### config.mk
export PLATFORM = ihp-sg13g2
export DESIGN_NAME = serial_paralelo_flat
export DESIGN_NICKNAME = d
export VERILOG_FILES = /design/src/rtl/serial_paralelo_pkg.sv /design/src/rtl/serial_paralelo_if.sv /design/src/rtl/serial_paralelo.sv /design/src/flat_wrapper.sv
export SDC_FILE = /design/constraint.sdc
export NUM_CORES = 1
export LEC_CHECK = 0
export BUFFER_PORTS_ARGS = -buffer_cell sg13g2_buf_2
export CELL_PAD_IN_SITES_DETAIL_PLACEMENT = 0
export CELL_PAD_IN_SITES_GLOBAL_PLACEMENT = 1
export CORE_MARGIN = 35
export CORE_UTILIZATION = 49
export CTS_BUF_LIST = sg13g2_buf_16
export DETAILED_ROUTE_END_ITERATION = 12
export PLACE_DENSITY_LB_ADDON = 0.1
export SKIP_LAST_GASP = 1
export SLEW_MARGIN = 15
export SYNTH_ARGS = -nofsm -noshare
export SYNTH_HDL_FRONTEND = slang
export SYNTH_SLANG_ARGS = --single-unit
### constraint.sdc
create_clock -name clk -period 3.2 [get_ports clk]
set_input_delay 0.32 -clock clk [delete_from_list [all_inputs] [get_ports clk]]
set_output_delay 0.32 -clock clk [all_outputs]
set_load 0.1 [all_outputs]
### src/rtl/serial_paralelo_pkg.sv
// Shared definitions for the serial link: comma symbol, lock threshold and
// the receiver/transmitter state encoding (also reused by paralelo_serial).
package serial_paralelo_pkg;

    typedef logic [7:0] byte_t;

    // K28.5 comma, used as idle and as the alignment marker.
    localparam byte_t       COM_K28_5         = 8'hBC;
    localparam int unsigned COM_COUNT_DEFAULT = 4;

    typedef enum logic [1:0] {
        StSearch = 2'd0,
        StAlign  = 2'd1,
        StActive = 2'd2
    } link_state_e;

endpackage

### src/rtl/serial_paralelo_if.sv
// Serial-to-parallel link bundle.
//   data_in   : serial bit stream, MSB of each byte first
//   data_out  : recovered byte
//   valid_out : one-cycle qualifier for data_out
//   active    : byte alignment locked
// master = stream source / byte consumer side, slave = the deserializer.
interface serial_paralelo_if;

    logic                        data_in;
    serial_paralelo_pkg::byte_t  data_out;
    logic                        valid_out;
    logic                        active;

    modport master (
        output data_in,
        input  data_out,
        input  valid_out,
        input  active
    );

    modport slave (
        input  data_in,
        output data_out,
        output valid_out,
        output active
    );

endinterface

### src/rtl/serial_paralelo.sv
// Serial-to-parallel receiver with comma-based byte alignment.
// Searches the bit stream for COM at any bit phase, then requires COM_COUNT
// consecutive byte-aligned COMs before locking. Once locked, every non-COM
// byte is presented on data_out with a one-cycle valid_out pulse; COM bytes
// are treated as idle. Lock is only lost through reset.
// Ports:
//   clk    : clock, all state on rising edge
//   reset  : synchronous, active-high reset
//   bus    : serial_paralelo_if.slave (data_in, data_out, valid_out, active)
module serial_paralelo
    import serial_paralelo_pkg::*;
#(
    parameter byte_t       COM       = COM_K28_5,
    parameter int unsigned COM_COUNT = COM_COUNT_DEFAULT
) (
    input  logic             clk,
    input  logic             reset,
    serial_paralelo_if.slave bus
);

    localparam int unsigned     CntW   = (COM_COUNT < 2) ? 1 : $clog2(COM_COUNT + 1);
    localparam logic [CntW-1:0] CntMax = CntW'(COM_COUNT);

    link_state_e     state_q, state_d;
    // Only the last seven bits are stored: together with data_in they form
    // the full 8-bit window, so the oldest bit never needs to be kept.
    logic [6:0]      shift_q, shift_d;
    logic [2:0]      bit_cnt_q, bit_cnt_d;
    logic [CntW-1:0] com_cnt_q, com_cnt_d;
    byte_t           data_q, data_d;
    logic            valid_q, valid_d;
    logic            active_q;

    byte_t           next_byte;
    logic            is_com;
    logic            boundary;
    logic [CntW-1:0] cnt_inc;

    always_comb begin
        next_byte = {shift_q, bus.data_in};
        is_com    = (next_byte == COM);
        boundary  = (bit_cnt_q == 3'd7);
        cnt_inc   = com_cnt_q + CntW'(1);

        shift_d   = next_byte[6:0];
        state_d   = state_q;
        bit_cnt_d = bit_cnt_q + 3'd1;
        com_cnt_d = com_cnt_q;
        data_d    = data_q;
        valid_d   = 1'b0;

        unique case (state_q)
            StSearch: begin
                // Bit counter is parked until a COM fixes the byte phase.
                bit_cnt_d = '0;
                if (is_com) begin
                    com_cnt_d = CntW'(1);
                    state_d   = (COM_COUNT <= 1) ? StActive : StAlign;
                end
            end
            StAlign: begin
                if (boundary) begin
                    if (is_com) begin
                        com_cnt_d = (com_cnt_q == CntMax) ? com_cnt_q : cnt_inc;
                        if (com_cnt_d == CntMax) begin
                            state_d = StActive;
                        end
                    end else begin
                        com_cnt_d = '0;
                        state_d   = StSearch;
                    end
                end
            end
            StActive: begin
                // COM bytes are idle: no pulse, data_out keeps the last byte.
                if (boundary && !is_com) begin
                    data_d  = next_byte;
                    valid_d = 1'b1;
                end
            end
            default: begin
                state_d = StSearch;
            end
        endcase
    end

    always_ff @(posedge clk) begin
        if (reset) begin
            state_q   <= StSearch;
            shift_q   <= '0;
            bit_cnt_q <= '0;
            com_cnt_q <= '0;
            data_q    <= '0;
            valid_q   <= 1'b0;
            active_q  <= 1'b0;
        end else begin
            state_q   <= state_d;
            shift_q   <= shift_d;
            bit_cnt_q <= bit_cnt_d;
            com_cnt_q <= com_cnt_d;
            data_q    <= data_d;
            valid_q   <= valid_d;
            active_q  <= (state_d == StActive);
        end
    end

    assign bus.data_out  = data_q;
    assign bus.valid_out = valid_q;
    assign bus.active    = active_q;

endmodule

### src/flat_wrapper.sv
// flat-port wrapper written by rule: the top's interface ports become plain ports
module serial_paralelo_flat import serial_paralelo_pkg::*;
#(
    parameter byte_t       COM       = COM_K28_5,
    parameter int unsigned COM_COUNT = COM_COUNT_DEFAULT
)
  (clk, reset, bus_data_in, bus_data_out, bus_valid_out, bus_active);
  serial_paralelo_if bus_i ();
  input  logic clk;
  input  logic reset;
  input wire logic [$bits(bus_i.data_in)-1:0] bus_data_in;
  output wire logic [$bits(bus_i.data_out)-1:0] bus_data_out;
  output wire logic [$bits(bus_i.valid_out)-1:0] bus_valid_out;
  output wire logic [$bits(bus_i.active)-1:0] bus_active;
  assign bus_i.data_in = bus_data_in;
  assign bus_data_out = bus_i.data_out;
  assign bus_valid_out = bus_i.valid_out;
  assign bus_active = bus_i.active;
  serial_paralelo #(.COM(COM), .COM_COUNT(COM_COUNT)) u_core (.clk(clk), .reset(reset), .bus(bus_i));
endmodule
# ---- Word-level counts from Yosys, hierarchy flattened
# Cells that the tools add are included.
dict set report word_totals {
  register_bits 25
  latch_bits 0
  mem_bits_rw 0
  romBits 0
  in_bits 3
  output_inout_bits 10
  wordCells 38
  memories 0
}
dict set report op_classes {
  add_sub_neg 2
  multipliers 0
  div 0
  order_cmp 0
  eq_ne 9
  n_shift 0
  n_mux 11
  bitwise 1
  n_reduce_logical 8
}
# op n
set op_table {}
lappend op_table {{$mux W3} 4}
lappend op_table {{$eq A3 B3 Y1 const B} 3}
lappend op_table {{$eq A8 B8 Y1 const B} 1}
lappend op_table {{$mux W2} 4}
lappend op_table {{$add A3 B1 Y3 const B} 2}
lappend op_table {{$pmux W2 S3} 1}
lappend op_table {{$pmux W3 S2} 1}
lappend op_table {{$eq A2 B2 Y1 const B} 2}
lappend op_table {{$ne A2 B1 Y1 const B} 2}
lappend op_table {{$reduce_or A2 Y1} 2}
lappend op_table {{$reduce_and A3 Y1} 1}
lappend op_table {{$eq A2 B1 Y1 const B} 1}
lappend op_table {{$logic_not A2 Y1} 1}
lappend op_table {{$reduce_and A2 Y1} 1}
lappend op_table {{$reduce_bool A2 Y1} 1}
lappend op_table {{$logic_and A1 B1 Y1} 1}
lappend op_table {{$logic_not A1 Y1} 1}
lappend op_table {{$mux W1} 1}
lappend op_table {{$not A1 Y1} 1}

# ---- Logic depth before layout (Yosys ltp)
# Gate-level depths: netlist of run 1.
dict set report depth {
  word_depth 8
  depth_mapped 6
  ltp_nobuf 5
}

# ---- Least setup slack after synthesis of run 1
# OpenSTA, ideal clock, no wires.
dict set report synth_path {
  path_type {register to register}
  from {register u_core.state_q[1]}
  to {register u_core.data_q[0], in the netlist u_core.bus.data_out[0]}
  setup_ps 117
  t_arrival_ps 1152
  required_ps 3083
  path_slack_ps 1931
  path_stages_with_launch 6
  synth_period_minus_slack_ps 1269
  path_cell_list {dfrbpq_1 -> nor2b_1 -> nand3_1 -> buf_8 -> mux2_1 -> and2_1}
}
dict set report synth_via {
  elab_chain_cells 2
}
# item line
set synth_lines {}
lappend synth_lines {{from (decl)} serial_paralelo.sv:24} ;# link_state_e state_q, state_d;
lappend synth_lines {{from (signal assigned)} serial_paralelo.sv:89} ;# state_q <= StSearch;
lappend synth_lines {{from (signal assigned)} serial_paralelo.sv:97} ;# state_q <= state_d;
lappend synth_lines {{$eq A2 B2 Y1} serial_paralelo.sv:52} ;# unique case (state_q)
lappend synth_lines {{$reduce_and A2 Y1 (no source line)} --}
lappend synth_lines {{to (signal assigned)} serial_paralelo.sv:101} ;# data_q <= data_d;
lappend synth_lines {{to (decl)} serial_paralelo.sv:30} ;# byte_t data_q, data_d;
# Every way passes these cells.
# A chain may end at the register's enable or synchronous reset.

# ---- Final worst setup path of run 1
dict set report layout_path {
  from {input port bus_data_in}
  to {register u_core.data_q[2], in the netlist u_core.bus.data_out[2]}
}
dict set report layout_via {
  elab_chain_cells 4
}
# item line
set layout_lines {}
lappend layout_lines {{from (decl)} flat_wrapper.sv:11} ;# input wire logic [$bits(bus_i.data_in)-1:0] bus_data_in;
lappend layout_lines {{$eq A8 B8 Y1} serial_paralelo.sv:41} ;# is_com = (next_byte == COM);
lappend layout_lines {{$logic_not A1 Y1} serial_paralelo.sv:76} ;# if (boundary && !is_com) begin
lappend layout_lines {{$logic_and A1 B1 Y1} serial_paralelo.sv:76}
lappend layout_lines {{$reduce_and A2 Y1 (no source line)} --}
# Every way passes these cells.

==> results.cfg, run 1 <==
[grt]
grt.busiest_layer = Metal2
grtUsagemetal3 = 0.0379
gr-usage-metal2 = 0.0659
grt.metal4_usage = 0
grt_pass1_vias = 802
track_usage = 0.0252
grt_pass1_wl_um = 4860
grt-ovfl-total = 0
grt_max_degree = 9
antenna_found_initial = 0

[cells_and_area]
fin_area_um2 = 2460
drive_gt1_frac = 0.119
num_antenna_cells = 0
fin_nets = 148
area_delta_synth_final_pct = 25.1

[power]
p_total_uw = 728
ir_drop_mv = 1.44
powerDensity_nw_per_um2 = 296
power_leakage_nw = 97.8

[detailed_routing]
viasPerCell = 5.18
wire_per_inst_um = 20.9
final_antenna_net_count = 0
metal3_length_um = 1310
wl_metal4_um = 43
num_vias = 741
drtIter0Drc = 67
drt-metal2-wl_um = 1640
route.detailed.drc = 0
wl_um = 2990
first_pass_iters = 3

[logic_synthesis]
yosysWarnings = 1
synth_seq_cells = 24
synth.distinct_cells = 23
synthCells = 102
avgSynthCellArea_um2 = 19.3
synth_ff_type = dfrbpq_1
ys_seq_area_frac = 0.597
syn_area_um2 = 1970

[placed_design]
dp_hpwl_um = 2350
place_area_um2 = 2240
port_buffers = 12
gp_congestion = 0.461

[sta]
tightest_slew_ns = 0.268
fin_skew_ns = 0.00113
tns_ns = 0
hold_viol = 0
drv_fanout = 0
max_freq_mhz = 737
fin_crit_sh = 0.424
slew_headroom = 0.893
final.min_clock_period_ns = 1.36
setup_violations = 0
maxSlewViolCount = 0
rsz0062_at_grt = false
hold_slack_ns = 0.285

[setup_path]
start_kind = primary input
critPathCapture = u_core.bus.data_out[2]
end_kind = register
path_max_fanout = 8
cp.required_ns = 3.22
reg2reg_to = u_core.bus.data_out[2]
r2r_slack_ns = 1.86
reg2regPathDepth = 6
crit_type = in2reg
rr_startpoint = u_core.shift_q[1]
critical_path_arrival_ns = 1.37
cp-startpoint = bus_data_in

[clock_tree]
clock-sinks = 24
cts_setup_buffers = 0
cts_tree = done
numCtsBuffers = 5
clk_latency_ns = 0.13
cts.clk_slew.worst_paths_ns = 0.02
cts-root-buf = buf_16
hold_buffers = 0
clockBufferDepth = 2
h-tree-depth = 2
post_cts_resize_count = 0

[die]
die_h_um = 133
ios = 13
die_w_um = 133
core_um2 = 3800
start_util = 0.518
nWellTaps = 0
die_area_um2 = 17800
rows = 16

[worst_hold_path]
hp-class = reg2reg

[run]
drv_cap = 0

[run_status]
status = finished clean
-- synthesized netlist by cell type, types with 2 or more instances --
library cell,n,area share
buf_1,2,0.0074
nor2_1,8,0.029
and2_1,9,0.041
a21oi_1,7,0.032
nor3_1,3,0.014
mux2_1,8,0.074
inv_1,3,0.0083
o21ai_1,5,0.023
nor2b_1,12,0.055
nand2b_1,2,0.0092
nand2_1,4,0.015
nand3_1,2,0.0092
nand3b_1,2,0.013
dfrbpq_1,24,0.60
nor4_1,3,0.017
-- worst min path at each step --
stage	endpoint	slack [ns]	cells after the start	start
after floorplan	u_core.shift_q[2]	0.26	1	u_core.shift_q[1]
after global placement	u_core.shift_q[3]	0.28	1	u_core.shift_q[2]
after detailed placement	u_core.shift_q[2]	0.28	1	u_core.shift_q[1]
after CTS	u_core.shift_q[4]	0.29	1	u_core.shift_q[3]
after global routing	u_core.shift_q[5]	0.30	1	u_core.shift_q[4]
final	u_core.shift_q[3]	0.28	1	u_core.shift_q[2]
-- final cells by class --
cell class | instances | area, µm²
Tie cell | 24 | 174
Multi-Input combinational cell | 71 | 731
Clock buffer | 5 | 227
Timing Repair Buffer | 16 | 138
Inverter | 3 | 16.3
Fill cell | 187 | 1340
Sequential cell | 24 | 1180
-- flip-flops by register name, summed over array words and instances, names as in the netlist --
name	count
u_core.com_cnt_q	3
u_core.shift_q	7
u_core.bit_cnt_q	3
u_core.state_q	2
u_core.bus.data_out	8
u_core.bus.valid_out	1
-- worst max-delay path: stages --
cell and delay (ns):
buf_2 0.06, nor2b_1 0.07, nand4_1 0.27, nand3_1 0.13, buf_1 0.22, mux2_1 0.21
and2_1 0.08
-- power breakdown --
part	switching [mW]	internal (mW)	total, mW
Combinational	0.00650	0.00226	0.00877
Clock	0.0820	0.227	0.309
Sequential	0.000750	0.409	0.410
Total	0.0893	0.638	0.728
-- layer usage --
layer / vias to the layer above / part of all wire
Metal1: 423 / -
Metal2: 312 / 0.55
Metal3: 6 / 0.44
Metal4: 0 / 0.014
Metal5: - / 0
-- kinds of logic (layout without fill, tap and decap cells) --
kind of cell    count (synthesis)  after routing  synth area share
other cells                     1             24           0.00369
xor+xnor                        2              2            0.0147
simple gates                   48             48             0.222
compound gates                 13             13            0.0608
flops                          24             24             0.597
buf+inv                         6             24            0.0277
mux                             8              8            0.0737
-- cells in the final DEF (no fill, tap or decap) --
cell,count
xor2_1,1
nor3_1,3
a22oi_1,1
nand2_1,4
nand3_1,2
xnor2_1,1
nor4_1,3
dfrbpq_1,24
nor2_1,8
buf_16,5
o21ai_1,5
nand4_1,1
and3_1,1
nor2b_1,12
tiehi,24
buf_1,4
mux2_1,8
and4_1,1
nand2b_1,2
inv_1,3
and2_1,9
a21oi_1,7
nand3b_1,2
buf_2,12
-- stage by stage --
stage	cells	utilization	worst slack, ns
final	143	0.647	1.84
after global routing	143	0.647	1.73
after CTS	143	0.647	1.85
after detailed placement	138	0.588	1.70
after global placement	138	0.588	1.75
after floorplan	125	-	1.93
(Power assumes the default switching activity.)
==> inputs of run 2 (changes only) <==
- ABC_AREA: default -> 1
- CORE_UTILIZATION: 49 -> 45
- clock period: 3.2 -> 1.3 ns (I/O delays scaled with it)
==> run 2 against run 1 <==
Compared with the run above: total power grew 150%; die area increased by 10%; via count increased by 25%; combinational power grew to 3.3 times the previous value; flip-flop and latch count unchanged; clock skew barely moved; clock power grew 150%; non-clock buffer count grew 4; sequential share of layout area is 4.1 points lower; highest routed layer unchanged.
==> results.cfg, run 2 <==
[detailed_routing]
first_pass_iters = 4
drtIter0Drc = 38
num_vias = 927
route.detailed.drc = 0
wl_um = 3350
drt-metal2-wl_um = 1790
final_antenna_net_count = 0
metal3_length_um = 1560
viasPerCell = 4.96
wl_metal4_um = 3
wire_per_inst_um = 17.9

[logic_synthesis]
ys_top_cells_by_area = dfrbpq_1 (53%), nor2_1 (10%), nand2_1 (7.2%)
synth_top_area_share = 0.532
synth.distinct_cells = 22
avgSynthCellArea_um2 = 15.2
ys_seq_area_frac = 0.532
synthCells = 145
syn_area_um2 = 2210
synth_seq_cells = 24
synth_ff_type = dfrbpq_1
yosysWarnings = 1
netlist_top_cells_count = nor2_1 (31), dfrbpq_1 (24), nand2_1 (22), inv_1 (12), nor2b_1 (10)
synth_top_cell_by_area = dfrbpq_1
yosysMostFrequentCell = nor2_1

[power]
powerDensity_nw_per_um2 = 670
ir_drop_mv = 6.45
power_leakage_nw = 123
p_total_mw = 1.80

[cells_and_area]
final_common_cell = nor2_1
area_delta_synth_final_pct = 21.9
final_cell_mix = nor2_1 (31), dfrbpq_1 (24), tiehi (24), nand2_1 (22)
largest_register_ffs = 8
fin_area_um2 = 2690
fin_nets = 192
num_antenna_cells = 0
fillers = 256
drive_gt1_frac = 0.166

[clock_tree]
cts_tree = done
post_cts_resize_count = 0
clk_latency_ns = 0.13
clockBufferDepth = 2
cts_setup_buffers = 0
cts-root-buf = buf_16
hold_buffers = 0
numCtsBuffers = 5
h-tree-depth = 2
clock-sinks = 24
cts.clk_slew.worst_paths_ns = 0.02

[grt]
antenna_found_initial = 0
track_usage = 0.0235
grt_max_degree = 9
grt_pass1_vias = 934
grt-ovfl-total = 0
grt_pass1_wl_um = 5210

[die]
die_w_um = 140
start_util = 0.494
nWellTaps = 0
core_um2 = 4470
ios = 13
die_area_um2 = 19600
die_h_um = 140
rows = 17

[setup_path]
rr_startpoint = u_core.state_q[1]
critical_path_arrival_ns = 1.03
cp.required_ns = 1.31
crit_type = reg2reg
r2r_slack_ns = 0.28
end_kind = register
path_max_fanout = 7
reg2regPathDepth = 5
start_kind = register
reg2reg_to = u_core.bus.data_out[4]

[worst_hold_path]
min_path_cells = 2
min_to = u_core.state_q[1]
min_from = reset
hp-class = in2reg

[sta]
max_freq_mhz = 982
fin_skew_ns = 0.00144
final.min_clock_period_ns = 1.02
hold_slack_ns = 0.153
drv_fanout = 0
setup_violations = 0
rsz0062_at_grt = false
tightest_slew_ns = 0.225
hold_viol = 0
tns_ns = 0
fin_crit_sh = 0.783
slew_headroom = 0.910
maxSlewViolCount = 0

[placed_design]
gp_congestion = 0.465
place_area_um2 = 2470
port_buffers = 12
dp_hpwl_um = 2760

[run_status]
status = finished clean

[run]
drv_cap = 0
## run 2: changes by cell type in the layout (fill, tap and decap cells not counted), moves of 4 or more
cell / previous run / this run
a21oi_1: 7 / 1
nor2_1: 8 / 31
and2_1: 9 / 0
buf_1: 4 / 8
inv_1: 3 / 12
nand2_1: 4 / 22
nand2_2: 0 / 5
nand3_1: 2 / 7
mux2_1: 8 / 0
nand4_1: 1 / 8
## run 2: cell families after synthesis
group                  count (synthesis)  share of synthesized area
XOR/XNOR                               1                    0.00657
AO/OA/AOI/OAI                          4                     0.0164
buffers and inverters                 21                     0.0789
AND/OR/NAND/NOR                       94                      0.362
other                                  1                    0.00329
flip-flops                            24                      0.532
## run 2: through the flow
step / worst slack, ns / utilization / instances
2_1_floorplan: 0.0932 / - / 168
3_3_place_gp: 0.313 / 0.551 / 182
3_5_place_dp: 0.292 / 0.551 / 182
4_1_cts: 0.286 / 0.602 / 187
5_1_grt: 0.210 / 0.602 / 187
6_report: 0.282 / 0.602 / 187
## run 2: power breakdown
part	internal (mW)	switching, mW
logic	0.00692	0.0219
registers	1.01	0.00201
clock network	0.559	0.207
total	1.57	0.230
## run 2: layout make-up
cell class,count,area [µm²],share of cell area
Clock buffer,5,227,0.0842
Tie cell,24,174,0.0647
Timing Repair Buffer,20,167,0.0620
Inverter,15,98.0,0.0364
Multi-Input combinational cell,99,851,0.316
Sequential cell,24,1180,0.437
## run 2: worst max-delay path: stages (launching register included)
cell and delay (ns):
dfrbpq_1 0.22, nor2b_2 0.17, nand3_1 0.23, buf_1 0.13, nor2b_1 0.08, nor2_1 0.06
## run 2: routing by layer
layer,part of all wire,GRT usage,up-vias
Metal1,-,-,533
Metal4,0.00089,0,0
Metal2,0.53,0.0544,392
Metal3,0.46,0.0410,2
Metal5,0,0,-
## run 2: worst max path at each step
stage                 startpoint                      to  slack (ns)  depth (start not counted)
2_1_floorplan  u_core.state_q[1]  u_core.bus.data_out[0]        0.09                          6
3_3_place_gp   u_core.shift_q[5]  u_core.bus.data_out[1]        0.31                          9
3_5_place_dp   u_core.state_q[1]  u_core.bus.data_out[4]        0.29                          5
4_1_cts        u_core.state_q[1]  u_core.bus.data_out[4]        0.29                          5
5_1_grt        u_core.state_q[1]  u_core.bus.data_out[4]        0.21                          5
6_report       u_core.state_q[1]  u_core.bus.data_out[4]        0.28                          5
==> inputs of run 3 (changes only) <==
- clock period: 1.3 -> 1 ns (I/O delays scaled with it)
==> run 3 against run 2 <==
Compared with the run above: register-to-register slack worse by 0.24 ns; total power increased by 31%; core utilization rose by 0.73 points; largest cell class unchanged.
==> results.cfg, run 3 (same netlist as run 2, synthesis figures left out) <==
[clock_tree]
h-tree-depth = 2
clockBufferDepth = 2
cts.clk_slew.worst_paths_ns = 0.02
cts_tree = done
clock-sinks = 24
cts-root-buf = buf_16
clk_latency_ns = 0.13
numCtsBuffers = 5

[die]
die_h_um = 140
nWellTaps = 0
start_util = 0.494
die_area_um2 = 19600
die_w_um = 140
ios = 13
rows = 17
core_um2 = 4470

[cells_and_area]
fin_area_um2 = 2730
final_cell_mix = nor2_1 (31), tiehi (24), dfrbpq_1 (23), nand2_1 (21), inv_1 (15)
multi_input_area_um2 = 855
regArea_um2 = 1180
largest_register_ffs = 8
fin_nets = 193
final_common_cell = nor2_1
area_delta_synth_final_pct = 23.4
drive_gt1_frac = 0.183
fillers = 234
num_antenna_cells = 0

[power]
p_total_mw = 2.37
powerDensity_nw_per_um2 = 869
power_leakage_nw = 124
ir_drop_mv = 3.81

[setup_path]
crit_type = reg2reg
reg2regPathDepth = 6
end_kind = register
start_kind = register
r2r_slack_ns = 0.05
reg2reg_to = u_core.bus.data_out[3]
critical_path_arrival_ns = 0.97
rr_startpoint = u_core.bit_cnt_q[0]
critPathCapture = u_core.bus.data_out[3]
cp.required_ns = 1.02
path_max_fanout = 8
cp-startpoint = u_core.bit_cnt_q[0]

[sta]
drv_fanout = 0
hold_viol = 0
rsz0062_at_grt = true
maxSlewViolCount = 0
fin_ws_ns = 0.0452
tightest_slew_ns = 0.224
fin_crit_sh = 0.955
fin_skew_ns = 0.00178
setup_violations = 0
final.min_clock_period_ns = 0.955
tns_ns = 0
max_freq_mhz = 1050
slew_headroom = 0.911

[grt]
grt_max_degree = 9
track_usage = 0.0241
grt_pass1_wl_um = 5460
grt_pass1_vias = 957
grt-ovfl-total = 0
antenna_found_initial = 0

[placed_design]
place_area_um2 = 2470
preCtsSetupSlack_ns = 0.0551
dp_hpwl_um = 2800
port_buffers = 12
gp_congestion = 0.472

[worst_hold_path]
hp-class = in2reg

[run_status]
status = finished clean

[detailed_routing]
wire_per_inst_um = 17.5
first_pass_iters = 4
num_vias = 925
final_antenna_net_count = 0
route.detailed.drc = 0
drtIter0Drc = 25
wl_um = 3350
viasPerCell = 4.84

[run]
drv_cap = 0
-- run 3: cell types whose count changed in the layout (fill, tap and decap cells not counted), sizes merged --
| cell | change |
|---|---|
| buf | +1 |
| inv | +3 |
-- run 3: worst min-delay path by stage --
stage	start	end	depth (start not counted)	slack, ns
4_1_cts	reset	u_core.bus.valid_out	2	0.11
3_5_place_dp	reset	u_core.state_q[1]	2	0.25
2_1_floorplan	bus_data_in	u_core.shift_q[0]	2	0.18
5_1_grt	reset	u_core.bus.valid_out	2	0.12
3_3_place_gp	reset	u_core.state_q[1]	2	0.25
6_report	reset	u_core.state_q[1]	2	0.12
-- run 3: final cells by class --
type / count / area share
flip-flops and latches: 24 / 0.432
tie cells: 24 / 0.0639
repair buffers: 21 / 0.0652
inverters: 15 / 0.0360
clock inverters: 3 / 0.00599
clock buffers: 5 / 0.0832
multi-input cells: 99 / 0.314
-- run 3: per-layer routing --
metal	GRT usage	wire, µm
Metal2	0.0549	1780
Metal3	0.0428	1550
Metal4	0	21
Metal5	0	0
-- run 3: through the flow --
step,hold slack (ns),util,cells
floorplan,0.182,-,168
global placement,0.254,0.553,182
detailed placement,0.255,0.553,182
CTS,0.111,0.607,190
global route,0.123,0.609,191
finish,0.115,0.609,191
-- run 3: power by group --
| group | switching [mW] | internal (mW) | total [mW] |
|---|---|---|---|
| registers | 0.00268 | 1.31 | 1.31 |
| logic | 0.0281 | 0.00899 | 0.0371 |
| clock network | 0.282 | 0.736 | 1.02 |
| total | 0.313 | 2.05 | 2.37 |
-- run 3: repair_timing --
| action | CTS | global route |
|---|---|---|
| hold buffers | 0 | 0 |
| endpoints found under the setup margin | 0 | 1 |
| setup buffers | 0 | 1 |
| gates resized for setup | 0 | 1 |
-- run 3: worst max-delay path, stage by stage, from the launching register on --
cell and delay [ns]:
dfrbpq_1 0.20, nand2_2 0.07, nor2b_2 0.13, buf_1 0.19, nand4_1 0.15, nand2_1 0.06, nor2_1 0.04
